File: config.mk
export PLATFORM = asap7
export DESIGN_NAME = edge_level_rebuilder
export DESIGN_NICKNAME = d
export VERILOG_FILES = /design/src/rtl/edge_rebuild_pkg.sv /design/src/rtl/edge_level_rebuilder_hold_timer.sv /design/src/rtl/edge_level_rebuilder.sv
export SDC_FILE = /design/constraint.sdc
export NUM_CORES = 1
export LEC_CHECK = 0
export ABC_AREA = 0
export BUFFER_PORTS_ARGS = -buffer_cell BUFx2_ASAP7_75t_R
export CORE_ASPECT_RATIO = 1.2
export CORE_UTILIZATION = 51
export CORNER = TC
export CTS_BUF_LIST = BUFx2_ASAP7_75t_R
export CTS_CLUSTER_SIZE = 40
export DETAILED_ROUTE_END_ITERATION = 16
export GPL_ROUTABILITY_DRIVEN = 0
export PLACE_DENSITY = 0.75
export SLEW_MARGIN = 20
export SYNTH_ARGS = -nofsm -noshare
export SYNTH_HDL_FRONTEND = slang
export SYNTH_SLANG_ARGS = --single-unit
File: constraint.sdc
# times in ps, capacitances in fF
create_clock -name clk -period 225 [get_ports clk]
set_input_delay 11.25 -clock clk [delete_from_list [all_inputs] [get_ports clk]]
set_output_delay 11.25 -clock clk [all_outputs]
set_load 10 [all_outputs]
File: src/rtl/edge_rebuild_pkg.sv
// Shared definitions for the edge_level_rebuilder slice.
//   rebuild_state_e : FSM state encoding; bit 0 is the level of the state and
//                     bit 1 marks a hold window.
//   hold_timer_w()  : width of the hold down-counter for a given MIN_HOLD.
package edge_rebuild_pkg;

  typedef enum logic [1:0] {
    IDLE_LO = 2'b00,
    IDLE_HI = 2'b01,
    HOLD_LO = 2'b10,
    HOLD_HI = 2'b11
  } rebuild_state_e;

  function automatic int hold_timer_w(input int min_hold);
    return (min_hold < 1) ? 1 : $clog2(min_hold + 1);
  endfunction

endpackage

File: src/rtl/edge_level_rebuilder_hold_timer.sv
// hold_timer: loadable down-counter that times the hold window after a
// level_out transition.
//   clk    : clock, rising edge
//   rst    : asynchronous active-high reset
//   load   : restart the window (a transition happens at this edge)
//   expire : high when the count has run out; the owner acts on it at the
//            next edge, which is exactly MIN_HOLD edges after the load
module hold_timer
  import edge_rebuild_pkg::*;
#(
  parameter int MIN_HOLD = 2
) (
  input  logic clk,
  input  logic rst,
  input  logic load,
  output logic expire
);

  localparam int TW = hold_timer_w(MIN_HOLD);
  // Loading MIN_HOLD-1 makes expire visible after edge k+MIN_HOLD-1 so the
  // follow-up transition can be taken at edge k+MIN_HOLD.
  localparam logic [TW-1:0] LOAD_VAL = TW'(MIN_HOLD - 1);

  logic [TW-1:0] cnt_q;

  always_ff @(posedge clk or posedge rst) begin
    if (rst) begin
      cnt_q <= '0;
    end else if (load) begin
      cnt_q <= LOAD_VAL;
    end else if (cnt_q != '0) begin
      cnt_q <= cnt_q - TW'(1);
    end
  end

  assign expire = (cnt_q == '0);

endmodule

File: src/rtl/edge_level_rebuilder.sv
// edge_level_rebuilder: rebuilds a level from single-cycle rise/fall pulses,
// holding every transition for at least MIN_HOLD cycles.
//   clk           : clock, rising edge
//   rst           : asynchronous active-high reset
//   rise_pulse    : request 0->1
//   fall_pulse    : request 1->0
//   level_out     : reconstructed level (registered)
//   busy          : hold window active, events are not applied
//   err_both      : one cycle, both pulses were high together
//   err_redundant : one cycle, request equals the effective level
//   edge_cnt      : level_out transitions, wraps
//   drop_cnt      : dropped events, saturates
// Build option EDGE_REBUILD_QUEUE_EN: adds a one-deep pending register so the
// first opposite event during a hold is applied at hold expiry instead of
// being dropped.
module edge_level_rebuilder
  import edge_rebuild_pkg::*;
#(
  parameter int MIN_HOLD = 2,
  parameter int CNT_W    = 8
) (
  input  logic             clk,
  input  logic             rst,
  input  logic             rise_pulse,
  input  logic             fall_pulse,
  output logic             level_out,
  output logic             busy,
  output logic             err_both,
  output logic             err_redundant,
  output logic [CNT_W-1:0] edge_cnt,
  output logic [CNT_W-1:0] drop_cnt
);

  function automatic logic [CNT_W-1:0] sat_inc(input logic [CNT_W-1:0] v);
    return (&v) ? v : v + CNT_W'(1);
  endfunction

  rebuild_state_e state_q, state_d;
  logic level_d;
  logic timer_expire;
  logic in_hold, hold_active;
  logic pend_q, defer;
  logic eff_level, both, one_ev, redundant, opposite;
  logic fire, accept, drop, toggle;

  hold_timer #(.MIN_HOLD(MIN_HOLD)) u_hold_timer (
    .clk    (clk),
    .rst    (rst),
    .load   (toggle),
    .expire (timer_expire)
  );

  assign in_hold     = (state_q == HOLD_LO) || (state_q == HOLD_HI);
  // The expiry cycle already counts as idle for new events.
  assign hold_active = in_hold && !timer_expire;
  assign busy        = hold_active;

  // A pending event always targets the opposite of level_out.
  assign eff_level = level_out ^ pend_q;
  assign both      = rise_pulse && fall_pulse;
  assign one_ev    = rise_pulse ^ fall_pulse;
  assign redundant = one_ev && (rise_pulse == eff_level);
  assign opposite  = one_ev && (rise_pulse != eff_level);

  assign fire   = in_hold && timer_expire && pend_q;
  assign accept = opposite && !hold_active && !pend_q;
  assign drop   = opposite && !accept && !defer;
  assign toggle = accept || fire;

`ifdef EDGE_REBUILD_QUEUE_EN
  assign defer = opposite && hold_active && !pend_q;

  always_ff @(posedge clk or posedge rst) begin
    if (rst) begin
      pend_q <= 1'b0;
    end else if (fire) begin
      pend_q <= 1'b0;
    end else if (defer) begin
      pend_q <= 1'b1;
    end
  end
`else
  assign defer  = 1'b0;
  assign pend_q = 1'b0;
`endif

  always_comb begin
    level_d = level_out;
    state_d = state_q;
    if (in_hold && timer_expire) begin
      state_d = level_out ? IDLE_HI : IDLE_LO;
    end
    if (toggle) begin
      level_d = !level_out;
      if (MIN_HOLD > 1) begin
        state_d = level_d ? HOLD_HI : HOLD_LO;
      end else begin
        state_d = level_d ? IDLE_HI : IDLE_LO;
      end
    end
  end

  always_ff @(posedge clk or posedge rst) begin
    if (rst) begin
      state_q       <= IDLE_LO;
      level_out     <= 1'b0;
      err_both      <= 1'b0;
      err_redundant <= 1'b0;
      edge_cnt      <= '0;
      drop_cnt      <= '0;
    end else begin
      state_q       <= state_d;
      level_out     <= level_d;
      err_both      <= both;
      err_redundant <= redundant;
      if (toggle) edge_cnt <= edge_cnt + CNT_W'(1);
      if (drop)   drop_cnt <= sat_inc(drop_cnt);
    end
  end

endmodule

==> load_flow_metrics.sql, run 1 <==
INSERT INTO impl_metrics (metric_group, metric, value, unit) VALUES
('clock_tree', 'cts_root_buffer', 'BUFx2_ASAP7_75t_R', ''),
('critical_path', 'r2r_setup_slk', '-23', 'ps'),
('critical_path', 'worst-path-stages', '5', ''),
('synth', 'netlist.top_cell.by_area', 'DFFASRHQNx1_ASAP7_75t_R', ''),
('synth', 'synth_area', '16.0', 'um^2'),
('synth', 'count_of_mapped_cells_out_of_synthesis', '104', ''),
('global_routing', 'first_global_vias', '1172', ''),
('sta', 'max_freq', '4040', 'MHz'),
('floorplanning', 'die_w', '7.11', 'um'),
('power', 'power-per-cell-area', '29600', 'nW/um^2'),
('synth', 'xor_and_xnor_fraction_of_the_mapped_netlist_area', '11.3', '%'),
('floorplanning', 'std_cell_rows', '22', ''),
('global_routing', 'largest_net_degree_at_the_start_of_global_routing', '23', ''),
('power', 'power.net_switching', '0.334', 'mW'),
('synth', 'synth-compound-area-share', '8.96', '%'),
('synth', 'area_share_of_and_or_nand_nor_cells_after_synthesis', '18.8', '%'),
('cells_and_area', 'antennaDiodeCount', '0', ''),
('sta', 'final_period_minus_worst_setup_slack', '248', 'ps'),
('clock_tree', 'cts-buffers-inserted', '3', ''),
('sta', 'rsz0062_at_grt', 'yes', ''),
('power', 'power.share.sequential', '30.1', '%'),
('synth', 'post_synth.cell_area_avg', '0.153', 'um^2'),
('synth', 'synth_comb_area_leader', 'simple AND/OR/NAND/NOR gates', ''),
('sta', 'finalHoldViolCount', '0', ''),
('critical_path', 'required', '257', 'ps'),
('routing', 'avgRoutedWirePerCell', '1.21', 'um'),
('routing', 'drt-pass1-iter-count', '3', ''),
('global_routing', 'global_route.usage.total', '6.31', '%'),
('placement', 'dpl.hpwl', '218', 'um'),
('clock_tree', 'cts.sinks', '22', ''),
('critical_path', 'path_buf_inv', '1', ''),
('critical_path', 'startpoint_type', 'flip-flop', ''),
('placement', 'port-buffer-count', '23', ''),
('synth', 'synth.distinct_cells', '22', ''),
('synth', 'post-synth-top-count-cell', 'INVx1_ASAP7_75t_R', ''),
('sta', 'report.final.setup_viol', '18', ''),
('placement', 'placement.setup.worst_slack', '-28.2', 'ps'),
('critical_path', 'timing.critical_path.arrival', '280', 'ps'),
('synth', 'synth_ff_type', 'DFFASRHQNx1_ASAP7_75t_R', ''),
('floorplanning', 'design.portCount', '24', ''),
('routing', 'wirelength', '275', 'um'),
('critical_path', 'critical_path.cell_chain', 'INVx4 -> OR3x1 -> AO21x2 -> OR3x1 -> XNOR2x2', ''),
('cells_and_area', 'layout.nets', '188', ''),
('synth', 'yosys.area.top_type_share', '52.3', '%'),
('power', 'power.share.combinational', '62.5', '%'),
('sta', 'post-route-period-util', '110', '%'),
('critical_path', 'rr_startpoint', 'level_out', ''),
('global_routing', 'grt.overflow.total', '0', ''),
('placement', 'cells_after_dpl', '212', ''),
('sta', 'final.setup.worst_slack', '-22.8', 'ps'),
('critical_path', 'delay_of_the_slowest_cell_on_the_worst_path', '80', 'ps'),
('power', 'clock_power_share', '7.4', '%'),
('synth', 'yosys-top-cells-area', 'DFFASRHQNx1_ASAP7_75t_R 52%, XNOR2x2_ASAP7_75t_R 8.0%, INVx1_ASAP7_75t_R 6.3%, OR3x1_ASAP7_75t_R 5.5%, XNOR2x1_ASAP7_75t_R 3.3%', ''),
('critical_path', 'crit_fanout', '8', ''),
('clock_tree', 'max-clock-path-buffers', '2', ''),
('critical_path', 'crit_type', 'reg -> reg', ''),
('routing', 'dr_wl_m3', '154', 'um'),
('synth', 'synth_sequential_area_ratio', '52.3', '%'),
('power', 'netSwitchingFraction', '49.2', '%'),
('critical_path', 'ff2ff_path_depth', '5', ''),
('cells_and_area', 'final_cells', '227', ''),
('outcome', 'result_of_the_run', 'finished with violations', ''),
('floorplanning', 'die_height', '8.13', 'um'),
('routing', 'drt-initial-drc-count', '37', ''),
('sta', 'slew_viol_final', '0', ''),
('global_routing', 'global_route_wire_length_before_repair', '474', 'um'),
('outcome', 'violations_in_the_final_reports', 'negative setup slack', ''),
('clock_tree', 'insertion_delay', '49', 'ps'),
('sta', 'worst_slew_pin_slew', '181', 'ps'),
('cells_and_area', 'fraction_of_final_layout_cells_with_drive_strength_greater_than_1', '44.8', '%'),
('critical_path', 'path_delay_family', 'flip-flops', '');
## worst max-delay path by stage
stage	endpoint	slack (ps)	startpoint
global placement	edge_cnt[7]	-23	level_out
global route	edge_cnt[7]	-27	level_out
detailed placement	edge_cnt[7]	-28	level_out
finish	edge_cnt[5]	-23	level_out
CTS	edge_cnt[7]	-25	level_out
floorplan	drop_cnt[3]	-48	u_hold_timer.cnt_q[0]
## power by group through the flow
| stage | Sequential (mW) | Combinational, mW | Clock, mW |
|---|---|---|---|
| after detailed placement | 0.209 | 0.413 | 0 |
| after floorplan | 0.220 | 0.293 | 0 |
| after global routing | 0.208 | 0.437 | 0.0530 |
| after CTS | 0.205 | 0.421 | 0.0503 |
| after global placement | 0.207 | 0.409 | 0 |
| final | 0.204 | 0.424 | 0.0502 |
## cells in the final DEF (no fill, tap or decap), drive strengths merged
cell	instances
AND2	3
AO21	3
AOI21	1
AOI211	1
BUF	59
DFFASRHQN	22
INV	25
NAND2	3
NOR2	4
NOR3	2
OA21	4
OAI21	4
OR2	2
OR3	10
OR4	5
OR5	2
TIEHI	22
XNOR2	11
## worst reg2reg max path, stage delays in order (launching register included)
cell                     delay, ps
DFFASRHQNx1_ASAP7_75t_R         80
INVx4_ASAP7_75t_R               11
OR3x1_ASAP7_75t_R               34
AO21x2_ASAP7_75t_R              38
OR3x1_ASAP7_75t_R               37
XNOR2x2_ASAP7_75t_R             31
## layout make-up
type,instances,area [um^2]
Tap cell,44,1.28
Clock buffer,3,0.219
Tie cell,22,0.962
Timing Repair Buffer,56,4.59
Inverter,24,1.09
Sequential cell,22,8.34
Clock inverter,1,0.0583
Fill cell,170,7.28
Multi-Input combinational cell,55,6.33
## state kept, by name, indices dropped and copies added, names as in the netlist
signal,cells
u_hold_timer.cnt_q,2
err_redundant,1
drop_cnt,8
level_out,1
err_both,1
edge_cnt,8
state_q,1
## kinds of logic (layout without fill, tap and decap cells)
logic type,count (synthesis),count (layout)
flip-flops,22,22
AO/OA/AOI/OAI,13,13
AND/OR/NAND/NOR,31,31
XOR/XNOR,11,11
other,1,22
buffers and inverters,26,84
## through the flow
| step | util, % | cell area (um^2) |
|---|---|---|
| after global placement | 71.4 | 21.5 |
| after CTS | 75.0 | 22.6 |
| after global routing | 75.9 | 22.9 |
| after floorplan | - | 16.9 |
| after detailed placement | 71.4 | 21.5 |
| final | 75.9 | 22.9 |
## layer usage
metal	part of all wire, %	track usage [%]
M2	35	12.0
M5	2.9	2.10
M6	0	0
M4	5.5	1.82
M7	0	0
M3	56	14.4
## repair_timing
| action | 4_1_cts | 5_1_grt |
|---|---|---|
| endpoints found under the hold margin | 2 | 0 |
| setup buffers | 4 | 2 |
| pin swaps | 11 | 10 |
| hold buffers | 5 | 0 |
| gates resized for setup | 3 | 2 |
| endpoints found under the setup margin | 18 | 18 |
Power figures use the tool's default switching activity.
==> inputs of run 2 (changes only) <==
--- a/config.mk
+++ b/config.mk
@@ -14,7 +14,7 @@
 export CTS_CLUSTER_SIZE = 40
 export DETAILED_ROUTE_END_ITERATION = 16
 export GPL_ROUTABILITY_DRIVEN = 0
-export PLACE_DENSITY = 0.75
+export PLACE_DENSITY = 0.87
 export SLEW_MARGIN = 20
 export SYNTH_ARGS = -nofsm -noshare
 export SYNTH_HDL_FRONTEND = slang
==> run 2 against run 1 <==
Compared with the run above:
- the flow still finishes with violations (negative setup slack)
- design area shrank 1.7%
- critical path depth did not move
- register-to-register slack about the same
- clock power shrank 6.8%
- setup slack got worse by 0.082 ps
- die area did not move
- critical path type unchanged
==> load_flow_metrics.sql, run 2 (same netlist as run 1, synthesis figures left out) <==
INSERT INTO impl_metrics (metric_group, metric, value, unit) VALUES
('cells_and_area', 'area_growth_syn_to_layout', '40.9', '%'),
('critical_path', 'timing.critical_path.arrival', '280', 'ps'),
('global_routing', 'grt.overflow.total', '0', ''),
('sta', 'worst_clock_skew', '3.95', 'ps'),
('critical_path', 'critPathMostFrequentCell', 'OR3x1_ASAP7_75t_R', ''),
('routing', 'vias_per_cell', '5.18', ''),
('routing', 'drt-pass1-iter-count', '2', ''),
('global_routing', 'global_route_wire_length_before_repair', '502', 'um'),
('placement', 'port-buffer-count', '23', ''),
('clock_tree', 'cts-htree-levels', '1', ''),
('sta', 'final_period_minus_worst_setup_slack', '248', 'ps'),
('routing', 'route.vias.total', '1156', ''),
('floorplanning', 'core_area', '30.2', 'um^2'),
('sta', 'post-route-period-util', '110', '%'),
('min_path', 'timing.hold.worst.class', 'in -> reg', ''),
('floorplanning', 'std_cell_rows', '22', ''),
('routing', 'drt-m2-wl', '99', 'um'),
('sta', 'tns', '-248', 'ps'),
('clock_tree', 'clkTransAtPathRegs', '35', 'ps'),
('sta', 'finalHoldViolCount', '0', ''),
('clock_tree', 'tritoncts', 'built', ''),
('cells_and_area', 'final_design_area_no_fill', '22.5', 'um^2'),
('cells_and_area', 'reg.largest.list', 'drop_cnt (8), edge_cnt (8), u_hold_timer.cnt_q (2)', ''),
('routing', 'dr_wl_m3', '161', 'um'),
('cells_and_area', 'final_core_occ', '74.6', '%'),
('power', 'power-per-cell-area', '30200', 'nW/um^2'),
('global_routing', 'global_route.usage.total', '6.66', '%'),
('clock_tree', 'max-clock-path-buffers', '2', ''),
('cells_and_area', 'layout.cells.most_common', 'BUFx2_ASAP7_75t_R', ''),
('clock_tree', 'cts.sinks', '22', ''),
('placement', 'dpl.hpwl', '230', 'um'),
('flow_run', 'max_cap_violations', '0', ''),
('floorplanning', 'die_w', '7.11', 'um'),
('sta', 'report.final.setup_viol', '15', ''),
('sta', 'slew_viol_final', '0', ''),
('power', 'p_leak', '15.6', 'nW'),
('floorplanning', 'effective_utilization_at_floorplan', '52.9', '%'),
('floorplanning', 'design.portCount', '24', ''),
('power', 'worst_ir_drop_vdd', '14.2', 'mV'),
('floorplanning', 'die_height', '8.13', 'um'),
('cells_and_area', 'fraction_of_final_layout_cells_with_drive_strength_greater_than_1', '43.0', '%'),
('routing', 'dr.max_layer_used', 'M5', ''),
('critical_path', 'path_buf_inv', '1', ''),
('critical_path', 'startpoint_type', 'flip-flop', ''),
('critical_path', 'crit_fanout', '8', ''),
('critical_path', 'required', '257', 'ps'),
('routing', 'wirelength', '295', 'um'),
('cells_and_area', 'layout.nets', '185', ''),
('sta', 'rsz0062_at_grt', 'yes', ''),
('routing', 'avgRoutedWirePerCell', '1.32', 'um'),
('critical_path', 'crit_type', 'reg -> reg', ''),
('routing', 'number_of_remaining_drc_errors', '0', ''),
('routing', 'antenna_violating_nets_post_route', '0', ''),
('critical_path', 'timing.critical_path.to_type', 'flip-flop', ''),
('clock_tree', 'insertion_delay', '47', 'ps'),
('critical_path', 'critical_path.cell_chain', 'INVx4 -> OR3x1 -> AO21x2 -> OR3x1 -> XNOR2x2', ''),
('sta', 'final.setup.worst_slack', '-22.9', 'ps'),
('critical_path', 'slowest_cell_on_the_critical_path', 'DFFASRHQNx1_ASAP7_75t_R', ''),
('cells_and_area', 'layout_common_cells', '29 x BUFx2_ASAP7_75t_R, 26 x BUFx3_ASAP7_75t_R, 23 x INVx1_ASAP7_75t_R, 22 x DFFASRHQNx1_ASAP7_75t_R, 22 x TIEHIx1_ASAP7_75t_R', ''),
('sta', 'worst_slew_pin_slew', '183', 'ps'),
('outcome', 'violations_in_the_final_reports', 'negative setup slack', ''),
('sta', 'slew_headroom', '42.9', '%'),
('clock_tree', 'cts-buffers-inserted', '3', ''),
('global_routing', 'largest_net_degree_at_the_start_of_global_routing', '23', ''),
('global_routing', 'first_global_vias', '1155', ''),
('clock_tree', 'cts_root_buffer', 'BUFx2_ASAP7_75t_R', ''),
('outcome', 'result_of_the_run', 'finished with violations', ''),
('floorplanning', 'die_area', '57.7', 'um^2'),
('sta', 'max_freq', '4030', 'MHz'),
('placement', 'placedInstanceArea', '21.6', 'um^2'),
('critical_path', 'path_delay_family', 'flip-flops', ''),
('routing', 'drt-initial-drc-count', '13', ''),
('critical_path', 'delay_of_the_slowest_cell_on_the_worst_path', '80', 'ps'),
('routing', 'detail_route_m4_wl', '22', 'um'),
('cells_and_area', 'final.fill_count', '152', ''),
('cells_and_area', 'antennaDiodeCount', '0', '');
==> run 2: cell types whose count changed in the layout (fill, tap and decap cells not counted) <==
cell | before | now
BUFx2_ASAP7_75t_R | 30 | 29
BUFx3_ASAP7_75t_R | 27 | 26
BUFx4f_ASAP7_75t_R | 1 | 0
INVx2_ASAP7_75t_R | 1 | 0
NAND2x1_ASAP7_75t_R | 2 | 3
NAND2x2_ASAP7_75t_R | 1 | 0
==> run 2: final timing paths <==
| check | from | end | slack, ps | cells after the start |
|---|---|---|---|---|
| worst max-delay path | level_out | edge_cnt[5] | -23 | 5 |
| worst min-delay path | rise_pulse | err_redundant | 3 | 4 |
| worst max register to register | level_out | edge_cnt[5] | -23 | 5 |
| worst min register to register | edge_cnt[7] | edge_cnt[7] | 65 | 2 |
| max in group asynchronous | rst | edge_cnt[4] | 187 | 2 |
| min in group asynchronous | rst | drop_cnt[4] | 4 | 2 |
==> run 2: tightest hold or removal path, cell delays in order <==
cell,delay (ps)
BUFx2_ASAP7_75t_R,13
BUFx2_ASAP7_75t_R,19
OR3x1_ASAP7_75t_R,17
NAND2x1_ASAP7_75t_R,9
==> run 2: area by class of cell <==
class	instances	area (um^2)	area share, %
clock buffers	3	0.219	0.973
inverters	24	1.09	4.86
multi-input cells	55	6.27	27.9
flip-flops and latches	22	8.34	37.1
well taps	44	1.28	5.71
tie cells	22	0.962	4.28
repair buffers	53	4.32	19.2
==> run 2: metal layers <==
layer  vias to the layer above  global-route usage, %
M1                         450                      -
M2                         632                   13.2
M3                          62                   14.2
M4                          12                   2.19
M5                           0                   2.82
M6                           0                      0
M7                           -                      0
==> run 2: what timing repair did <==
action                                  CTS  global route
endpoints found under the hold margin     2             0
resized for setup                         2             2
setup buffers                             1             3
pin swaps                                 7             6
hold buffers                              4             0
endpoints found under the setup margin   17            17
==> run 2: stage by stage <==
| stage | total power [mW] | setup slack [ps] | hold WS [ps] | std cells |
|---|---|---|---|---|
| 2_1_floorplan | 0.513 | -47.7 | 17.1 | 125 |
| 3_3_place_gp | 0.614 | -21.4 | 38.1 | 213 |
| 3_5_place_dp | 0.623 | -27.7 | 39.3 | 213 |
| 4_1_cts | 0.669 | -20.2 | 1.22 | 220 |
| 5_1_grt | 0.697 | -27.0 | 0.981 | 223 |
| 6_report | 0.678 | -22.9 | 3.13 | 223 |
==> run 2: power by group <==
group | switching (mW) | internal, mW | total (mW)
Combinational | 0.268 | 0.158 | 0.426
Sequential | 0.0321 | 0.173 | 0.205
Clock | 0.0328 | 0.0140 | 0.0468
